==> src/rtl/mtime_counter_if.sv <==
// Memory-bus bundle shared by the machine-time counter and the timer.
// The master drives address/strobes/write data; the slave returns combinational read data.
interface mtime_counter_if;
    logic [31:0] address_in;
    logic        sel_in;
    logic        read_in;
    logic [31:0] read_value_out;
    logic [3:0]  write_mask_in;
    logic [31:0] write_value_in;

    modport master (
        output address_in,
        output sel_in,
        output read_in,
        output write_mask_in,
        output write_value_in,
        input  read_value_out
    );

    modport slave (
        input  address_in,
        input  sel_in,
        input  read_in,
        input  write_mask_in,
        input  write_value_in,
        output read_value_out
    );
endinterface

==> src/rtl/mtime_counter.sv <==
// Free-running 64-bit machine-time counter with programmable prescaler, pause/clear control
// and an MTIMEL-triggered high-word shadow for tear-free 64-bit reads over the 32-bit bus.
module mtime_counter #(
    parameter int unsigned PRESCALE_RESET = 0,
    parameter int unsigned PRESCALE_WIDTH = 16
) (
    input  logic                 clk,
    input  logic                 reset_,
    mtime_counter_if.slave       bus,
    output logic [63:0]          cycle_out,
    output logic                 tick_out
);

    localparam logic [1:0] ADDR_MTIMEL   = 2'b00;
    localparam logic [1:0] ADDR_MTIMEH   = 2'b01;
    localparam logic [1:0] ADDR_PRESCALE = 2'b10;
    localparam logic [1:0] ADDR_CTRL     = 2'b11;

    typedef enum logic [2:0] {
        OP_NONE   = 3'd0,
        OP_CLR    = 3'd1,
        OP_CTRL   = 3'd2,
        OP_WR_LO  = 3'd3,
        OP_WR_HI  = 3'd4,
        OP_WR_PRE = 3'd5
    } bus_op_e;

    // Expand the 4-bit byte enable into a 32-bit bit mask.
    function automatic logic [31:0] byte_mask_bits(input logic [3:0] mask);
        return {{8{mask[3]}}, {8{mask[2]}}, {8{mask[1]}}, {8{mask[0]}}};
    endfunction

    logic [63:0]               mtime_r;
    logic [31:0]               hi_shadow_r;
    logic [PRESCALE_WIDTH-1:0] prescale_r;
    logic [PRESCALE_WIDTH-1:0] prescale_cnt_r;
    logic                      en_r;
    logic                      tick_r;

    logic [63:0]               mtime_nxt_s;
    logic [31:0]               hi_shadow_nxt_s;
    logic [PRESCALE_WIDTH-1:0] prescale_nxt_s;
    logic [PRESCALE_WIDTH-1:0] prescale_cnt_nxt_s;
    logic [PRESCALE_WIDTH-1:0] cnt_base_s;
    logic                      en_nxt_s;
    logic                      tick_nxt_s;
    logic                      inc_base_s;

    logic [1:0]                addr_s;
    logic                      wr_s;
    logic                      rd_lo_s;
    logic [31:0]               wmask_s;
    bus_op_e                   op_s;
    logic [31:0]               read_value_s;
    logic                      unused_addr_s;

    assign addr_s        = bus.address_in[3:2];
    assign wr_s          = bus.sel_in & (bus.write_mask_in != 4'b0000);
    assign rd_lo_s       = bus.sel_in & bus.read_in & (addr_s == ADDR_MTIMEL);
    assign wmask_s       = byte_mask_bits(bus.write_mask_in);
    assign unused_addr_s = ^{bus.address_in[31:4], bus.address_in[1:0]};

    // Decode the bus write into a single prioritised operation.
    always_comb begin
        op_s = OP_NONE;
        if (wr_s) begin
            case (addr_s)
                ADDR_MTIMEL:   op_s = OP_WR_LO;
                ADDR_MTIMEH:   op_s = OP_WR_HI;
                ADDR_PRESCALE: op_s = OP_WR_PRE;
                ADDR_CTRL:     op_s = bus.write_mask_in[0] ? (bus.write_value_in[1] ? OP_CLR : OP_CTRL) : OP_NONE;
                default:       op_s = OP_NONE;
            endcase
        end else begin
            op_s = OP_NONE;
        end
    end

    // Prescaler: decide whether this edge is an increment edge.
    always_comb begin
        inc_base_s = 1'b0;
        cnt_base_s = prescale_cnt_r;
        if (en_r && (prescale_cnt_r == prescale_r)) begin
            inc_base_s = 1'b1;
            cnt_base_s = {PRESCALE_WIDTH{1'b0}};
        end else if (en_r) begin
            cnt_base_s = prescale_cnt_r + {{(PRESCALE_WIDTH-1){1'b0}}, 1'b1};
        end else begin
            cnt_base_s = prescale_cnt_r;
        end
    end

    // Next state: bus operations override the free-running increment.
    always_comb begin
        mtime_nxt_s        = inc_base_s ? (mtime_r + 64'd1) : mtime_r;
        prescale_cnt_nxt_s = cnt_base_s;
        tick_nxt_s         = inc_base_s;
        prescale_nxt_s     = prescale_r;
        en_nxt_s           = en_r;
        hi_shadow_nxt_s    = rd_lo_s ? mtime_r[63:32] : hi_shadow_r;
        case (op_s)
            OP_CLR: begin
                mtime_nxt_s        = 64'd0;
                prescale_cnt_nxt_s = {PRESCALE_WIDTH{1'b0}};
                tick_nxt_s         = 1'b0;
                en_nxt_s           = bus.write_value_in[0];
            end
            OP_CTRL: begin
                en_nxt_s = bus.write_value_in[0];
            end
            OP_WR_LO: begin
                mtime_nxt_s        = {mtime_r[63:32], (mtime_r[31:0] & ~wmask_s) | (bus.write_value_in & wmask_s)};
                prescale_cnt_nxt_s = {PRESCALE_WIDTH{1'b0}};
                tick_nxt_s         = 1'b0;
            end
            OP_WR_HI: begin
                mtime_nxt_s        = {(mtime_r[63:32] & ~wmask_s) | (bus.write_value_in & wmask_s), mtime_r[31:0]};
                hi_shadow_nxt_s    = (hi_shadow_r & ~wmask_s) | (bus.write_value_in & wmask_s);
                prescale_cnt_nxt_s = {PRESCALE_WIDTH{1'b0}};
                tick_nxt_s         = 1'b0;
            end
            OP_WR_PRE: begin
                prescale_nxt_s     = (prescale_r & ~wmask_s[PRESCALE_WIDTH-1:0])
                                   | (bus.write_value_in[PRESCALE_WIDTH-1:0] & wmask_s[PRESCALE_WIDTH-1:0]);
                prescale_cnt_nxt_s = {PRESCALE_WIDTH{1'b0}};
            end
            default: begin
                tick_nxt_s = inc_base_s;
            end
        endcase
    end

    // State registers with synchronous active-low reset.
    always_ff @(posedge clk) begin
        if (!reset_) begin
            mtime_r        <= 64'd0;
            hi_shadow_r    <= 32'd0;
            prescale_r     <= PRESCALE_WIDTH'(PRESCALE_RESET);
            prescale_cnt_r <= {PRESCALE_WIDTH{1'b0}};
            en_r           <= 1'b1;
            tick_r         <= 1'b0;
        end else begin
            mtime_r        <= mtime_nxt_s;
            hi_shadow_r    <= hi_shadow_nxt_s;
            prescale_r     <= prescale_nxt_s;
            prescale_cnt_r <= prescale_cnt_nxt_s;
            en_r           <= en_nxt_s;
            tick_r         <= tick_nxt_s;
        end
    end

    // Combinational read mux; CLR and unused bits always read as zero.
    always_comb begin
        read_value_s = 32'd0;
        if (bus.sel_in) begin
            case (addr_s)
                ADDR_MTIMEL:   read_value_s = mtime_r[31:0];
                ADDR_MTIMEH:   read_value_s = hi_shadow_r;
                ADDR_PRESCALE: read_value_s = {{(32-PRESCALE_WIDTH){1'b0}}, prescale_r};
                ADDR_CTRL:     read_value_s = {31'd0, en_r};
                default:       read_value_s = 32'd0;
            endcase
        end else begin
            read_value_s = 32'd0;
        end
    end

    assign bus.read_value_out = read_value_s;
    assign cycle_out          = mtime_r;
    assign tick_out           = tick_r;

endmodule
==> src/flat_wrapper.sv <==
// flat-port wrapper written by rule: the top's interface ports become plain ports
module mtime_counter_flat 
#(
    parameter int unsigned PRESCALE_RESET = 0,
    parameter int unsigned PRESCALE_WIDTH = 16
)
  (clk, reset_, cycle_out, tick_out, bus_address_in, bus_sel_in, bus_read_in, bus_write_mask_in, bus_write_value_in, bus_read_value_out);
  mtime_counter_if bus_i ();
  input  logic clk;
  input  logic reset_;
  output logic [63:0] cycle_out;
  output logic tick_out;
  input wire logic [$bits(bus_i.address_in)-1:0] bus_address_in;
  input wire logic [$bits(bus_i.sel_in)-1:0] bus_sel_in;
  input wire logic [$bits(bus_i.read_in)-1:0] bus_read_in;
  input wire logic [$bits(bus_i.write_mask_in)-1:0] bus_write_mask_in;
  input wire logic [$bits(bus_i.write_value_in)-1:0] bus_write_value_in;
  output wire logic [$bits(bus_i.read_value_out)-1:0] bus_read_value_out;
  assign bus_i.address_in = bus_address_in;
  assign bus_i.sel_in = bus_sel_in;
  assign bus_i.read_in = bus_read_in;
  assign bus_i.write_mask_in = bus_write_mask_in;
  assign bus_i.write_value_in = bus_write_value_in;
  assign bus_read_value_out = bus_i.read_value_out;
  mtime_counter #(.PRESCALE_RESET(PRESCALE_RESET), .PRESCALE_WIDTH(PRESCALE_WIDTH)) u_core (.clk(clk), .reset_(reset_), .bus(bus_i), .cycle_out(cycle_out), .tick_out(tick_out));
endmodule
==> config.mk <==
export PLATFORM = ihp-sg13g2
export DESIGN_NAME = mtime_counter_flat
export DESIGN_NICKNAME = d
export VERILOG_FILES = /design/src/rtl/mtime_counter_if.sv /design/src/rtl/mtime_counter.sv /design/src/flat_wrapper.sv
export SDC_FILE = /design/constraint.sdc
export NUM_CORES = 1
export LEC_CHECK = 0
export ABC_AREA = 1
export BUFFER_PORTS_ARGS = -buffer_cell sg13g2_buf_2
export CORE_MARGIN = 17
export CORE_UTILIZATION = 40
export CTS_CLUSTER_SIZE = 6
export DETAILED_ROUTE_END_ITERATION = 12
export GPL_TIMING_DRIVEN = 0
export HOLD_SLACK_MARGIN = 0.08
export PLACE_DENSITY = 0.64
export SLEW_MARGIN = 30
export SYNTH_ARGS = -nofsm -noshare
export SYNTH_HDL_FRONTEND = slang
export SYNTH_SLANG_ARGS = --single-unit
==> constraint.sdc <==
create_clock -name clk -period 7.2 [get_ports clk]
set_clock_uncertainty 0.1 [all_clocks]
set_input_delay 1.44 -clock clk [delete_from_list [all_inputs] [get_ports clk]]
set_output_delay 1.44 -clock clk [all_outputs]
set_load 0.01 [all_outputs]
==> Yosys cells after proc, flatten, opt, wreduce, memory -nomap -nowiden <==
Index checks and enable logic that the tools add are counted.
{ "totals": {"elab_cells": 58, "register_bits": 130, "in_bits": 72} }
{ "classes": {"n_reduce_logical": 11, "eq_ne": 9, "mux": 11, "n_addsub": 2, "bitwise": 18} }
{ "op_table": {"columns": ["op", "n"], "rows": [
  ["case mux 64 bit (3 select lines)", 1],
  ["AND 32 bit", 4],
  ["case mux 32 bit (4 select lines)", 1],
  ["2-to-1 mux 32 bit", 3],
  ["bitwise OR 32 bit", 3],
  ["adder 64 x 1 -> 64 bit (second input constant)", 1],
  ["2-to-1 mux 64 bit", 1],
  ["AND 16 bit", 2],
  ["NOT 32 bit", 1],
  ["adder 16 x 1 -> 16 bit (second input constant)", 1],
  ["equality test 16 bit", 1],
  ["NOT 16 bit", 1],
  ["bitwise OR 16 bit", 1],
  ["case mux 3 bit (4 select lines)", 1],
  ["equality test 3 x 2 -> 1 bit (second input constant)", 2],
  ["equality test 3 bit (second input constant)", 2],
  ["2-to-1 mux 3 bit", 2],
  ["nonzero test 3 bit", 2],
  ["OR reduction 6 bit", 1],
  ["equality test 2 bit (second input constant)", 2],
  ["AND reduction 2 bit", 2],
  ["nonzero test 4 bit", 1],
  ["OR reduction 4 bit", 1],
  ["AND 1 bit", 3],
  ["9 further kinds", 11]
]} }

==> Longest topological paths before layout <==
Gate-level depths: netlist (run 1).
{ "depth": {"word_depth": 7, "depth_mapped": 22, "ltp_nobuf": 22} }

==> Worst setup path before layout (run 1) <==
No wires, ideal clock.
{ "synth_path": {"path_type": "in2out", "startpoint": "in bus_address_in[2]", "endpoint": "out bus_read_value_out[21]", "t_required_ps": 5660, "n_path_buf": 3, "arrival_ps": 2454, "stages": 8, "setup_slack_ps": 3206, "path_cell_list": "buf_1 -> nor2_1 -> buf_1 -> inv_1 -> nor2_1 -> inv_1 -> buf_1 -> o21ai_1"} }
{ "synth_via": {"elab_chain_cells": 3} }
{ "synth_lines": {"columns": ["item", "line_no", "rtl"], "rows": [
  ["start: declaration", "flat_wrapper.sv:13", "input wire logic [$bits(bus_i.address_in)-1:0] bus_address_in;"],
  ["equality test 2 bit, or another cell as far along", "mtime_counter.sv:156", "case (addr_s)"],
  ["case mux 32 bit (4 select lines) (*)", "mtime_counter.sv:156", null],
  ["2-to-1 mux 32 bit (*)", "mtime_counter.sv:155", "if (bus.sel_in) begin"],
  ["end: declaration", "flat_wrapper.sv:18", "output wire logic [$bits(bus_i.read_value_out)-1:0] bus_read_value_out;"]
]} }
Mark *: on every way between the ends. The rest lies on a longest branch, timed or not.

==> Final worst setup path (run 1) <==
{ "layout_path": {"startpoint": "in bus_address_in[2]", "endpoint": "out bus_read_value_out[30]"} }
The elaborated chain is that of the path after synthesis.

==> metrics.csv, run 1 <==
metric,value,unit
fmax,0.203,GHz
remaining antenna violation count,0,
Hold Path Class,flip-flop to flip-flop,
Die Y,231,um
# DRC,0,
Worst-Skew Late Latency,0.38,ns
reg-to-reg startpoint,u_core.cycle_out[1],
# fillers,2303,
Sink Count,130,
HPWL Detailed,39.9,mm
mapped cell area,0.0156,sq mm
crit share post-route,68.4,%
failing checks,fanout limit,
total wire length,48.5,mm
area of the multi-input gates,0.00767,sq mm
most frequent cells in the layout,"o21ai_1 (191), inv_1 (186), nand2_1 (175)",
sequential share of power,45.6,%
Mapped Cells,1243,
max-slew violation count,0,
post-CTS setup buffer count,0,
core area,0.0379,sq mm
share of cells above drive strength 1,12.3,%
Finished Layout Cells,1621,
starting DRC count in detailed routing,726,
worst path buffer plus inverter count,9,
via count,9957,
CP endpoint,bus_read_value_out[30],
Core Rows,51,
reg2reg setup slack,3.10,ns
Crit. Startpoint,bus_address_in[2],
antenna violations before repair,0,
CP required,5.66,ns
Synth warnings,1,
Root Driver,buf_8,
diodes inserted,0,
Syn Area/Cell,12.5,sq um
Initial DRT Pass Iterations,4,
Netlist cell types,28,
cell mode on critical path,buf_1,
sequence of cells on the critical path,buf_1 > nor2_1 > buf_1 > buf_1 > inv_1 > nor2_1 > inv_1 > buf_1 > buf_1 > buf_1 > o21ai_1 > buf_2,
GP Congestion,0.540,
Ports,169,
worst path arrival time,3.38,ns
CTS clock-pin slew for the worst setup and hold paths,0.02,ns
Sw Pwr,0.650,mW
Tmin final,4.92,ns
Nets,1693,
first-pass GRT wire length,71.1,mm
Comb pwr share,17.7,%
measured slew at the worst slew-check pin,0.535,ns
total CTS buffers,49,
max-fanout violation count,1,
"Remaining Overflow, GRT",0,
Tot GR Track Use,11.8,%
VDD IR max,1760,uV
Critical Path Max Stage Delay,0.30,ns
vias per inst,6.14,
"most common cell after layout, fill and taps aside",o21ai_1,
Syn-to-layout area delta,26.5,%
fin util,52.0,%
Starting Density,41.1,%
final hold vios,0,
vias in the first global route,9600,
Clock Path Buffers,3,
largest net degree at the start of global routing,17,
max-cap violations,0,
outcome,finished with violations,
Synth Register Bits,130,
cell area power density,130,mW/mm^2
Hold Buf Count CTS,0,
Internal Power,1.92,mW
Reg area,0.00637,sq mm
placed instance count,1570,
crit end category,primary output,
startpoint type of the worst setup path,input port,
worst r2r dst,u_core.cycle_out[60],
Worst slew margin,78.7,%
mean routed wirelength per cell,29.9,um
Synth Flop Type,dfrbpq_1,
sw frac,25.3,%
post-synthesis sequential area ratio,40.9,%
Reg2Reg Depth,19,
# port buffers,134,
CTS tree,done,
unrepaired setup endpoints after global routing,false,
CP max stage cell,nor2_1,
clock group share of total power,36.7,%
CP top delay family,buffers and inverters,
final setup fails,0,
Worst Path Max Fanout,8,
H-tree depth,5,
Hold Path Stages,2,
hold_ws,0.186,ns
Crit path depth,12,
PostCTS Resize Cnt,0,
die width,231,um
WS Path Type,input port to primary output,
n_taps,0,
Leakage,1220,nW
final setup TNS,0,ns
DIE AREA,0.0535,sq mm
worst min path at each step:
stage	startpoint	end	slack (ns)
final	u_core.hi_shadow_r[3]	u_core.hi_shadow_r[3]	0.19
after global routing	u_core.hi_shadow_r[28]	u_core.hi_shadow_r[28]	0.20
after CTS	u_core.prescale_cnt_r[15]	u_core.prescale_cnt_r[15]	0.19
after detailed placement	u_core.prescale_cnt_r[15]	u_core.prescale_cnt_r[15]	0.18
after global placement	u_core.prescale_cnt_r[15]	u_core.prescale_cnt_r[15]	0.18
after floorplan	u_core.prescale_cnt_r[15]	u_core.prescale_cnt_r[15]	0.16
cells in the mapped netlist (4+ instances only):
cell | instances | area, sq um
o21ai_1 | 191 | 1730
nand3b_1 | 4 | 50.8
nand2_1 | 175 | 1270
nor3_2 | 8 | 131
dfrbpq_1 | 130 | 6370
nor3_1 | 33 | 299
a22oi_1 | 30 | 325
a221oi_1 | 41 | 595
nand2b_1 | 31 | 281
nor2_1 | 137 | 994
inv_1 | 184 | 1000
nand4_1 | 17 | 185
buf_1 | 68 | 494
xnor2_1 | 5 | 72.6
nor4_1 | 8 | 87.1
a21oi_1 | 113 | 1030
nand3_1 | 46 | 417
xor2_1 | 4 | 58.1
metal layers:
| metal | wire, um | GRT usage [%] |
|---|---|---|
| Metal5 | 0 | 0 |
| Metal4 | 3740 | 1.06 |
| Metal3 | 21200 | 18.3 |
| Metal2 | 23500 | 29.3 |
power by group through the flow:
stage / Clock [mW] / Sequential (mW) / Combinational [mW]
floorplan: 0 / 1.17 / 0.245
detailed placement: 0 / 1.18 / 0.448
CTS: 0.948 / 1.17 / 0.451
finish: 0.945 / 1.17 / 0.455
global placement: 0 / 1.18 / 0.423
global route: 0.988 / 1.18 / 0.503
worst register-to-register path: stages, from the launching register on:
cell      delay (ns)
dfrbpq_1        0.25
nand2_2         0.11
nor3_2          0.16
nand4_1         0.25
nor3_2          0.25
nand4_1         0.32
nor3_2          0.14
nand4_1         0.28
nor3_2          0.21
nand4_1         0.19
buf_4           0.15
nor3_2          0.17
nand3_1         0.24
nor3_2          0.18
nand3_1         0.19
nor3_2          0.32
nand3_1         0.19
nand2_1         0.07
nand3_1         0.10
a21oi_2         0.07
stage by stage:
step           total power [mW]  setup WS (ns)  cell area (sq um)
3_5_place_dp               1.63           2.30              18200
2_1_floorplan              1.41           3.21              16500
6_report                   2.57           2.28              19700
5_1_grt                    2.67           2.10              19700
4_1_cts                    2.57           2.30              19700
3_3_place_gp               1.60           2.51              17700
flip-flops by register name, summed over array words and instances (netlist names):
name and count:
u_core.hi_shadow_r 32, u_core.prescale_cnt_r 16, u_core.prescale_r 16, u_core.cycle_out 64, u_core.en_r 1, u_core.tick_out 1
final cells by class:
type	instances	share of cell area, %
Inverter	185	5.12
Clock inverter	2	0.0552
Multi-Input combinational cell	856	38.9
Sequential cell	130	32.3
Tie cell	130	4.79
Buffer	71	2.70
Clock buffer	49	7.63
Timing Repair Buffer	198	8.52
cell families (layout without fill, tap and decap cells):
family	Yosys count	in the layout	synth area share, %
AOI/OAI and AO/OA	380	380	24.0
buffers and inverters	256	505	9.88
DFF	130	130	40.9
and+or+nand+nor	467	467	24.3
other	1	130	0.0466
xor gates and xnor gates	9	9	0.838
Power figures use the tool's default switching activity.
==> run 2: changes to the inputs <==
- PLACE_DENSITY: 0.64 -> 0.66
- clock period: 7.2 -> 4.1 ns (I/O delays scaled with it)
==> run 2 against run 1 <==
Effect of this change:
- cell count up 0.43%
- worst setup slack got worse by 2.0 ns
- flip-flop and latch count did not move
- critical endpoint is now u_core.cycle_out[53]
- the run still ends with fanout limit unresolved
==> metrics.csv, run 2 (synthesized netlist as in run 1, its figures left out) <==
metric,value,unit,change
outcome,finished with violations,,
failing checks,fanout limit,,
crit share post-route,92.1,%,
cell area power density,228,mW/mm^2,+75%
mean routed wirelength per cell,29.6,um,-1.1%
final setup TNS,0,ns,unchanged
Tot GR Track Use,11.7,%,-0.082 points
measured slew at the worst slew-check pin,0.566,ns,+0.0310 ns
hold_ws,0.187,ns,+0.000343 ns
CTS tree,done,,
largest net degree at the start of global routing,17,,unchanged
unrepaired setup endpoints after global routing,false,,
H-tree depth,5,,unchanged
VDD IR max,6040,uV,+240%
DIE AREA,0.0535,sq mm,unchanged
Ports,169,,unchanged
Tmin final,3.78,ns,
# DRC,0,,unchanged
CP max stage cell,nand4_1,,
# fillers,2317,,+0.61%
# port buffers,134,,unchanged
max-cap violations,0,,unchanged
remaining antenna violation count,0,,unchanged
final setup fails,0,,unchanged
sequence of cells on the critical path,nand2_2 > nor3_2 > nand4_1 > nor3_2 > nand4_1 > buf_2 > nor3_2 > nand4_1 > buf_4 > nor3_2 > nand4_1 > buf_4 > nor3_2 > nand4_1 > nor3_2 > nand3_1 > buf_2 > nor2_1 > nand2b_1 > nor2_1 > nand3b_1 > a21oi_1,,
post-CTS setup buffer count,0,,unchanged
startpoint type of the worst setup path,flip-flop,,
Initial DRT Pass Iterations,5,,+1
worst path arrival time,3.92,ns,+0.54 ns
antenna violations before repair,0,,unchanged
"Remaining Overflow, GRT",0,,unchanged
Hold Path Class,flip-flop to flip-flop,,
die width,231,um,unchanged
PostCTS Resize Cnt,0,,unchanged
Root Driver,buf_8,,
Core Rows,51,,unchanged
Starting Density,41.1,%,unchanged
Die Y,231,um,unchanged
via count,9883,,-0.74%
vias in the first global route,9541,,-0.61%
worst path buffer plus inverter count,4,,-5
core area,0.0379,sq mm,unchanged
crit end category,flip-flop,,
placed instance count,1570,,unchanged
max-slew violation count,0,,unchanged
Syn-to-layout area delta,27.0,%,
diodes inserted,0,,unchanged
CP top delay family,simple AND/OR/NAND/NOR gates,,
Largest register FFs,64,,unchanged
max-fanout violation count,1,,unchanged
final hold vios,0,,unchanged
CTS clock-pin slew for the worst setup and hold paths,0.02,ns,about the same
vias per inst,6.07,,-1.2%
cell mode on critical path,nor3_2,,
Worst-Skew Late Latency,0.38,ns,about the same
Critical Path Max Stage Delay,0.30,ns,about the same
total wire length,48.1,mm,-0.67%
most frequent cells in the layout,"o21ai_1 (191), inv_1 (186), nand2_1 (175)",,
WS Path Type,flip-flop to flip-flop,,
starting DRC count in detailed routing,832,,+15%
Leakage,1220,nW,-0.41%
total CTS buffers,49,,unchanged
"most common cell after layout, fill and taps aside",o21ai_1,,
Finished Layout Cells,1628,,+0.43%
first-pass GRT wire length,70.7,mm,-0.57%
fmax,0.265,GHz,
HPWL Detailed,39.4,mm,-1.3%
Nets,1700,,+0.41%
n_taps,0,,unchanged
Hold Buf Count CTS,0,,unchanged
share of cells above drive strength 1,12.4,%,+0.13 points
Worst Path Max Fanout,6,,-2
GP Congestion,0.542,,+0.30%
CP required,4.25,ns,-1.41 ns
Worst slew margin,77.4,%,-1.2 points
Sink Count,130,,unchanged
Clock Path Buffers,3,,unchanged
==> run 2: cell count changes in the layout (fill, tap and decap cells not counted) <==
cell   previous run  this run
buf_2           135       136
buf_4             2         3
buf_8            33        34
buf_1           132       136
==> run 2: per-layer routing <==
layer | part of all wire, % | track usage (%) | wire length [um] | up-vias
Metal5 | 0.17 | 0 | 83 | -
Metal2 | 48 | 28.8 | 23100 | 4458
Metal1 | - | - | - | 4928
Metal3 | 44 | 18.3 | 21100 | 483
Metal4 | 8.0 | 1.15 | 3840 | 14
==> run 2: worst register-to-register path: stages, from the launching register on <==
cell and delay (ns):
dfrbpq_1 0.27, nand2_2 0.11, nor3_2 0.16, nand4_1 0.24, nor3_2 0.23, nand4_1 0.16, buf_2 0.12, nor3_2 0.11
nand4_1 0.14, buf_4 0.11, nor3_2 0.14, nand4_1 0.15, buf_4 0.13, nor3_2 0.18, nand4_1 0.30, nor3_2 0.16
nand3_1 0.10, buf_2 0.15, nor2_1 0.15, nand2b_1 0.14, nor2_1 0.11, nand3b_1 0.10, a21oi_1 0.07
==> run 2: path summary, 6_finish.rpt <==
kind,from,end,slack (ns),cells past startpoint
worst max-delay path,u_core.cycle_out[1],u_core.cycle_out[53],0.32,22
worst min-delay path,u_core.hi_shadow_r[18],u_core.hi_shadow_r[18],0.19,2
worst max register to register,u_core.cycle_out[1],u_core.cycle_out[53],0.32,22
worst min register to register,u_core.hi_shadow_r[18],u_core.hi_shadow_r[18],0.19,2
==> run 2: cell type report <==
cell class	instances	area (sq um)	area share (%)
sequential	130	6370	32.2
timing repair buffer	205	1760	8.87
tie	130	943	4.77
clock buffer	49	1500	7.60
multi-input combinational	856	7670	38.7
clock inverter	2	10.9	0.0550
buffer	71	532	2.69
inverter	185	1010	5.10
==> run 2: metrics by stage <==
stage | total power, mW | utilization [%] | worst slack (ns) | instance area, sq um
after floorplan | 2.48 | - | 1.18 | 16500
final | 4.51 | 52.2 | 0.323 | 19800
after CTS | 4.51 | 52.0 | 0.149 | 19700
after global routing | 4.68 | 52.2 | 0.0329 | 19800
after global placement | 2.81 | 46.8 | 0.264 | 17700
after detailed placement | 2.86 | 48.0 | 0.193 | 18200
==> run 2: power by group <==
part / internal, mW / switching (mW) / total, mW
Sequential: 1.94 / 0.121 / 2.06
Clock: 1.16 / 0.493 / 1.65
Combinational: 0.279 / 0.518 / 0.798
==> run 3: changes to the inputs <==
- CTS_BUF_LIST: not set -> sg13g2_buf_4
==> run 3 against run 2 <==
Effect of this change:
- the run still ends with fanout limit unresolved
- cell count stayed put
- non-clock buffer count stayed put
- flip-flop and latch count stayed put
- largest cell class unchanged
- critical endpoint unchanged
- sequential power hardly changed
- largest power group unchanged
- maximum frequency is 0.20% higher
- worst setup slack better by 0.0074 ns
==> metrics.csv, run 3 (synthesized netlist as in run 1, its figures left out) <==
metric,value,unit,change
total CTS buffers,49,,unchanged
Die Y,231,um,unchanged
first-pass GRT wire length,70.4,mm,-0.37%
total wire length,48.0,mm,-0.30%
via count,9837,,-0.47%
Tot GR Track Use,11.7,%,-0.053 points
Ports,169,,unchanged
n_taps,0,,unchanged
Largest register FFs,64,,unchanged
CTS clock-pin slew for the worst setup and hold paths,0.04,ns,+0.02 ns
largest net degree at the start of global routing,17,,unchanged
most frequent cells in the layout,"o21ai_1 (191), inv_1 (186), nand2_1 (175)",,
Comb pwr share,21.9,%,+4.2 points
hold_ws,0.191,ns,+0.00419 ns
fin area,0.0190,sq mm,-4.0%
Tmin final,3.77,ns,-0.00737 ns
outcome,finished with violations,,
DIE AREA,0.0535,sq mm,unchanged
clock group share of total power,22.0,%,-15 points
Sw Pwr,1.00,mW,-11%
pre-CTS setup slack,0.193,ns,unchanged
failing checks,fanout limit,,
Hold Path Class,flip-flop to flip-flop,,
crit end category,flip-flop,,
worst path arrival time,3.94,ns,+0.02 ns
vias per inst,6.04,,-0.47%
Core Rows,51,,unchanged
Placed Area,0.0182,sq mm,unchanged
mean routed wirelength per cell,29.5,um,-0.30%
core area,0.0379,sq mm,unchanged
startpoint type of the worst setup path,flip-flop,,
# fillers,2392,,+3.2%
GP Congestion,0.542,,unchanged
Nets,1700,,unchanged
Starting Density,41.1,%,unchanged
Initial DRT Pass Iterations,5,,unchanged
Top Metal Used,Metal5,,
Metal2 wire length,23.4,mm,+1.1%
max-slew violation count,0,,unchanged
Sink Count,130,,unchanged
WS Path Type,flip-flop to flip-flop,,
PostCTS Resize Cnt,0,,unchanged
Root Driver,buf_4,,
H-tree depth,5,,unchanged
# port buffers,134,,unchanged
sequential share of power,56.2,%,+11 points
vias in the first global route,9522,,-0.20%
Metal4 Wirelength,3.46,mm,-9.9%
max-fanout violation count,1,,unchanged
# DRC,0,,unchanged
unrepaired setup endpoints after global routing,false,,
HPWL Detailed,39.4,mm,unchanged
final hold vios,0,,unchanged
crit share post-route,91.9,%,-0.18 points
measured slew at the worst slew-check pin,0.526,ns,-0.0400 ns
starting DRC count in detailed routing,843,,+1.3%
sw frac,27.5,%,+2.4 points
"most common cell after layout, fill and taps aside",o21ai_1,,
CP required,4.27,ns,+0.02 ns
Syn-to-layout area delta,21.9,%,
post-route worst setup slack,0.331,ns,+0.00736 ns
CTS tree,done,,
fmax,0.265,GHz,+0.20%
Worst slew margin,79.0,%,+1.6 points
Leakage,1230,nW,+1.5%
VDD IR max,3620,uV,-40%
Metal3 Wirelength,21.1,mm,+0.12%
Worst Path Max Fanout,6,,unchanged
reg2reg setup slack,0.33,ns,about the same
antenna violations before repair,0,,unchanged
max-cap violations,0,,unchanged
Internal Power,2.65,mW,-22%
"Remaining Overflow, GRT",0,,unchanged
die width,231,um,unchanged
share of cells above drive strength 1,12.4,%,unchanged
Clock Path Buffers,3,,unchanged
diodes inserted,0,,unchanged
cell area power density,192,mW/mm^2,-16%
remaining antenna violation count,0,,unchanged
final setup TNS,0,ns,unchanged
final setup fails,0,,unchanged
Worst-Skew Late Latency,0.40,ns,+0.02 ns
fin util,50.1,%,-2.1 points
[run 3: repair_timing]
action                                  CTS  global route
endpoints found under the setup margin    0            15
setup buffers                             0             7
hold buffers                              0             0
[run 3: worst paths after layout]
path | from | end | depth (start not counted)
max | u_core.cycle_out[1] | u_core.cycle_out[53] | 22
min | u_core.hi_shadow_r[3] | u_core.hi_shadow_r[3] | 2
max reg2reg | u_core.cycle_out[1] | u_core.cycle_out[53] | 22
min reg2reg | u_core.hi_shadow_r[3] | u_core.hi_shadow_r[3] | 2
[run 3: worst max-delay path, stage by stage, from the launching register on]
cell and delay (ns):
dfrbpq_1 0.27, nand2_2 0.11, nor3_2 0.16, nand4_1 0.24, nor3_2 0.24, nand4_1 0.16, buf_2 0.13, nor3_2 0.11
nand4_1 0.14, buf_4 0.11, nor3_2 0.14, nand4_1 0.14, buf_4 0.13, nor3_2 0.18, nand4_1 0.29, nor3_2 0.16
nand3_1 0.10, buf_2 0.15, nor2_1 0.15, nand2b_1 0.13, nor2_1 0.10, nand3b_1 0.10, a21oi_1 0.07
[run 3: per-stage QoR]
| step | power (mW) | cells |
|---|---|---|
| floorplan | 2.48 | 1372 |
| global placement | 2.81 | 1506 |
| detailed placement | 2.86 | 1570 |
| CTS | 3.64 | 1621 |
| global route | 3.82 | 1628 |
| finish | 3.65 | 1628 |
[run 3: power by group through the flow]
| stage | Clock (mW) | Combinational, mW | Sequential, mW |
|---|---|---|---|
| 2_1_floorplan | 0 | 0.430 | 2.05 |
| 3_3_place_gp | 0 | 0.744 | 2.07 |
| 3_5_place_dp | 0 | 0.789 | 2.07 |
| 4_1_cts | 0.801 | 0.793 | 2.05 |
| 5_1_grt | 0.865 | 0.884 | 2.07 |
| 6_report | 0.802 | 0.798 | 2.05 |
[run 3: final cells by class]
class	instances	area [sq um]	share of cell area, %
multi-input combinational	856	7670	40.4
inverter	185	1010	5.31
sequential	130	6370	33.5
tie	130	943	4.97
timing repair buffer	205	1760	9.24
buffer	71	532	2.80
clock inverter	2	10.9	0.0573
clock buffer	49	711	3.74
[run 3: metal layers]
metal   GRT usage (%)  up-vias
Metal1              -     4919
Metal2           28.6     4469
Metal3           18.4      443
Metal4           1.01        6
Metal5              0        -
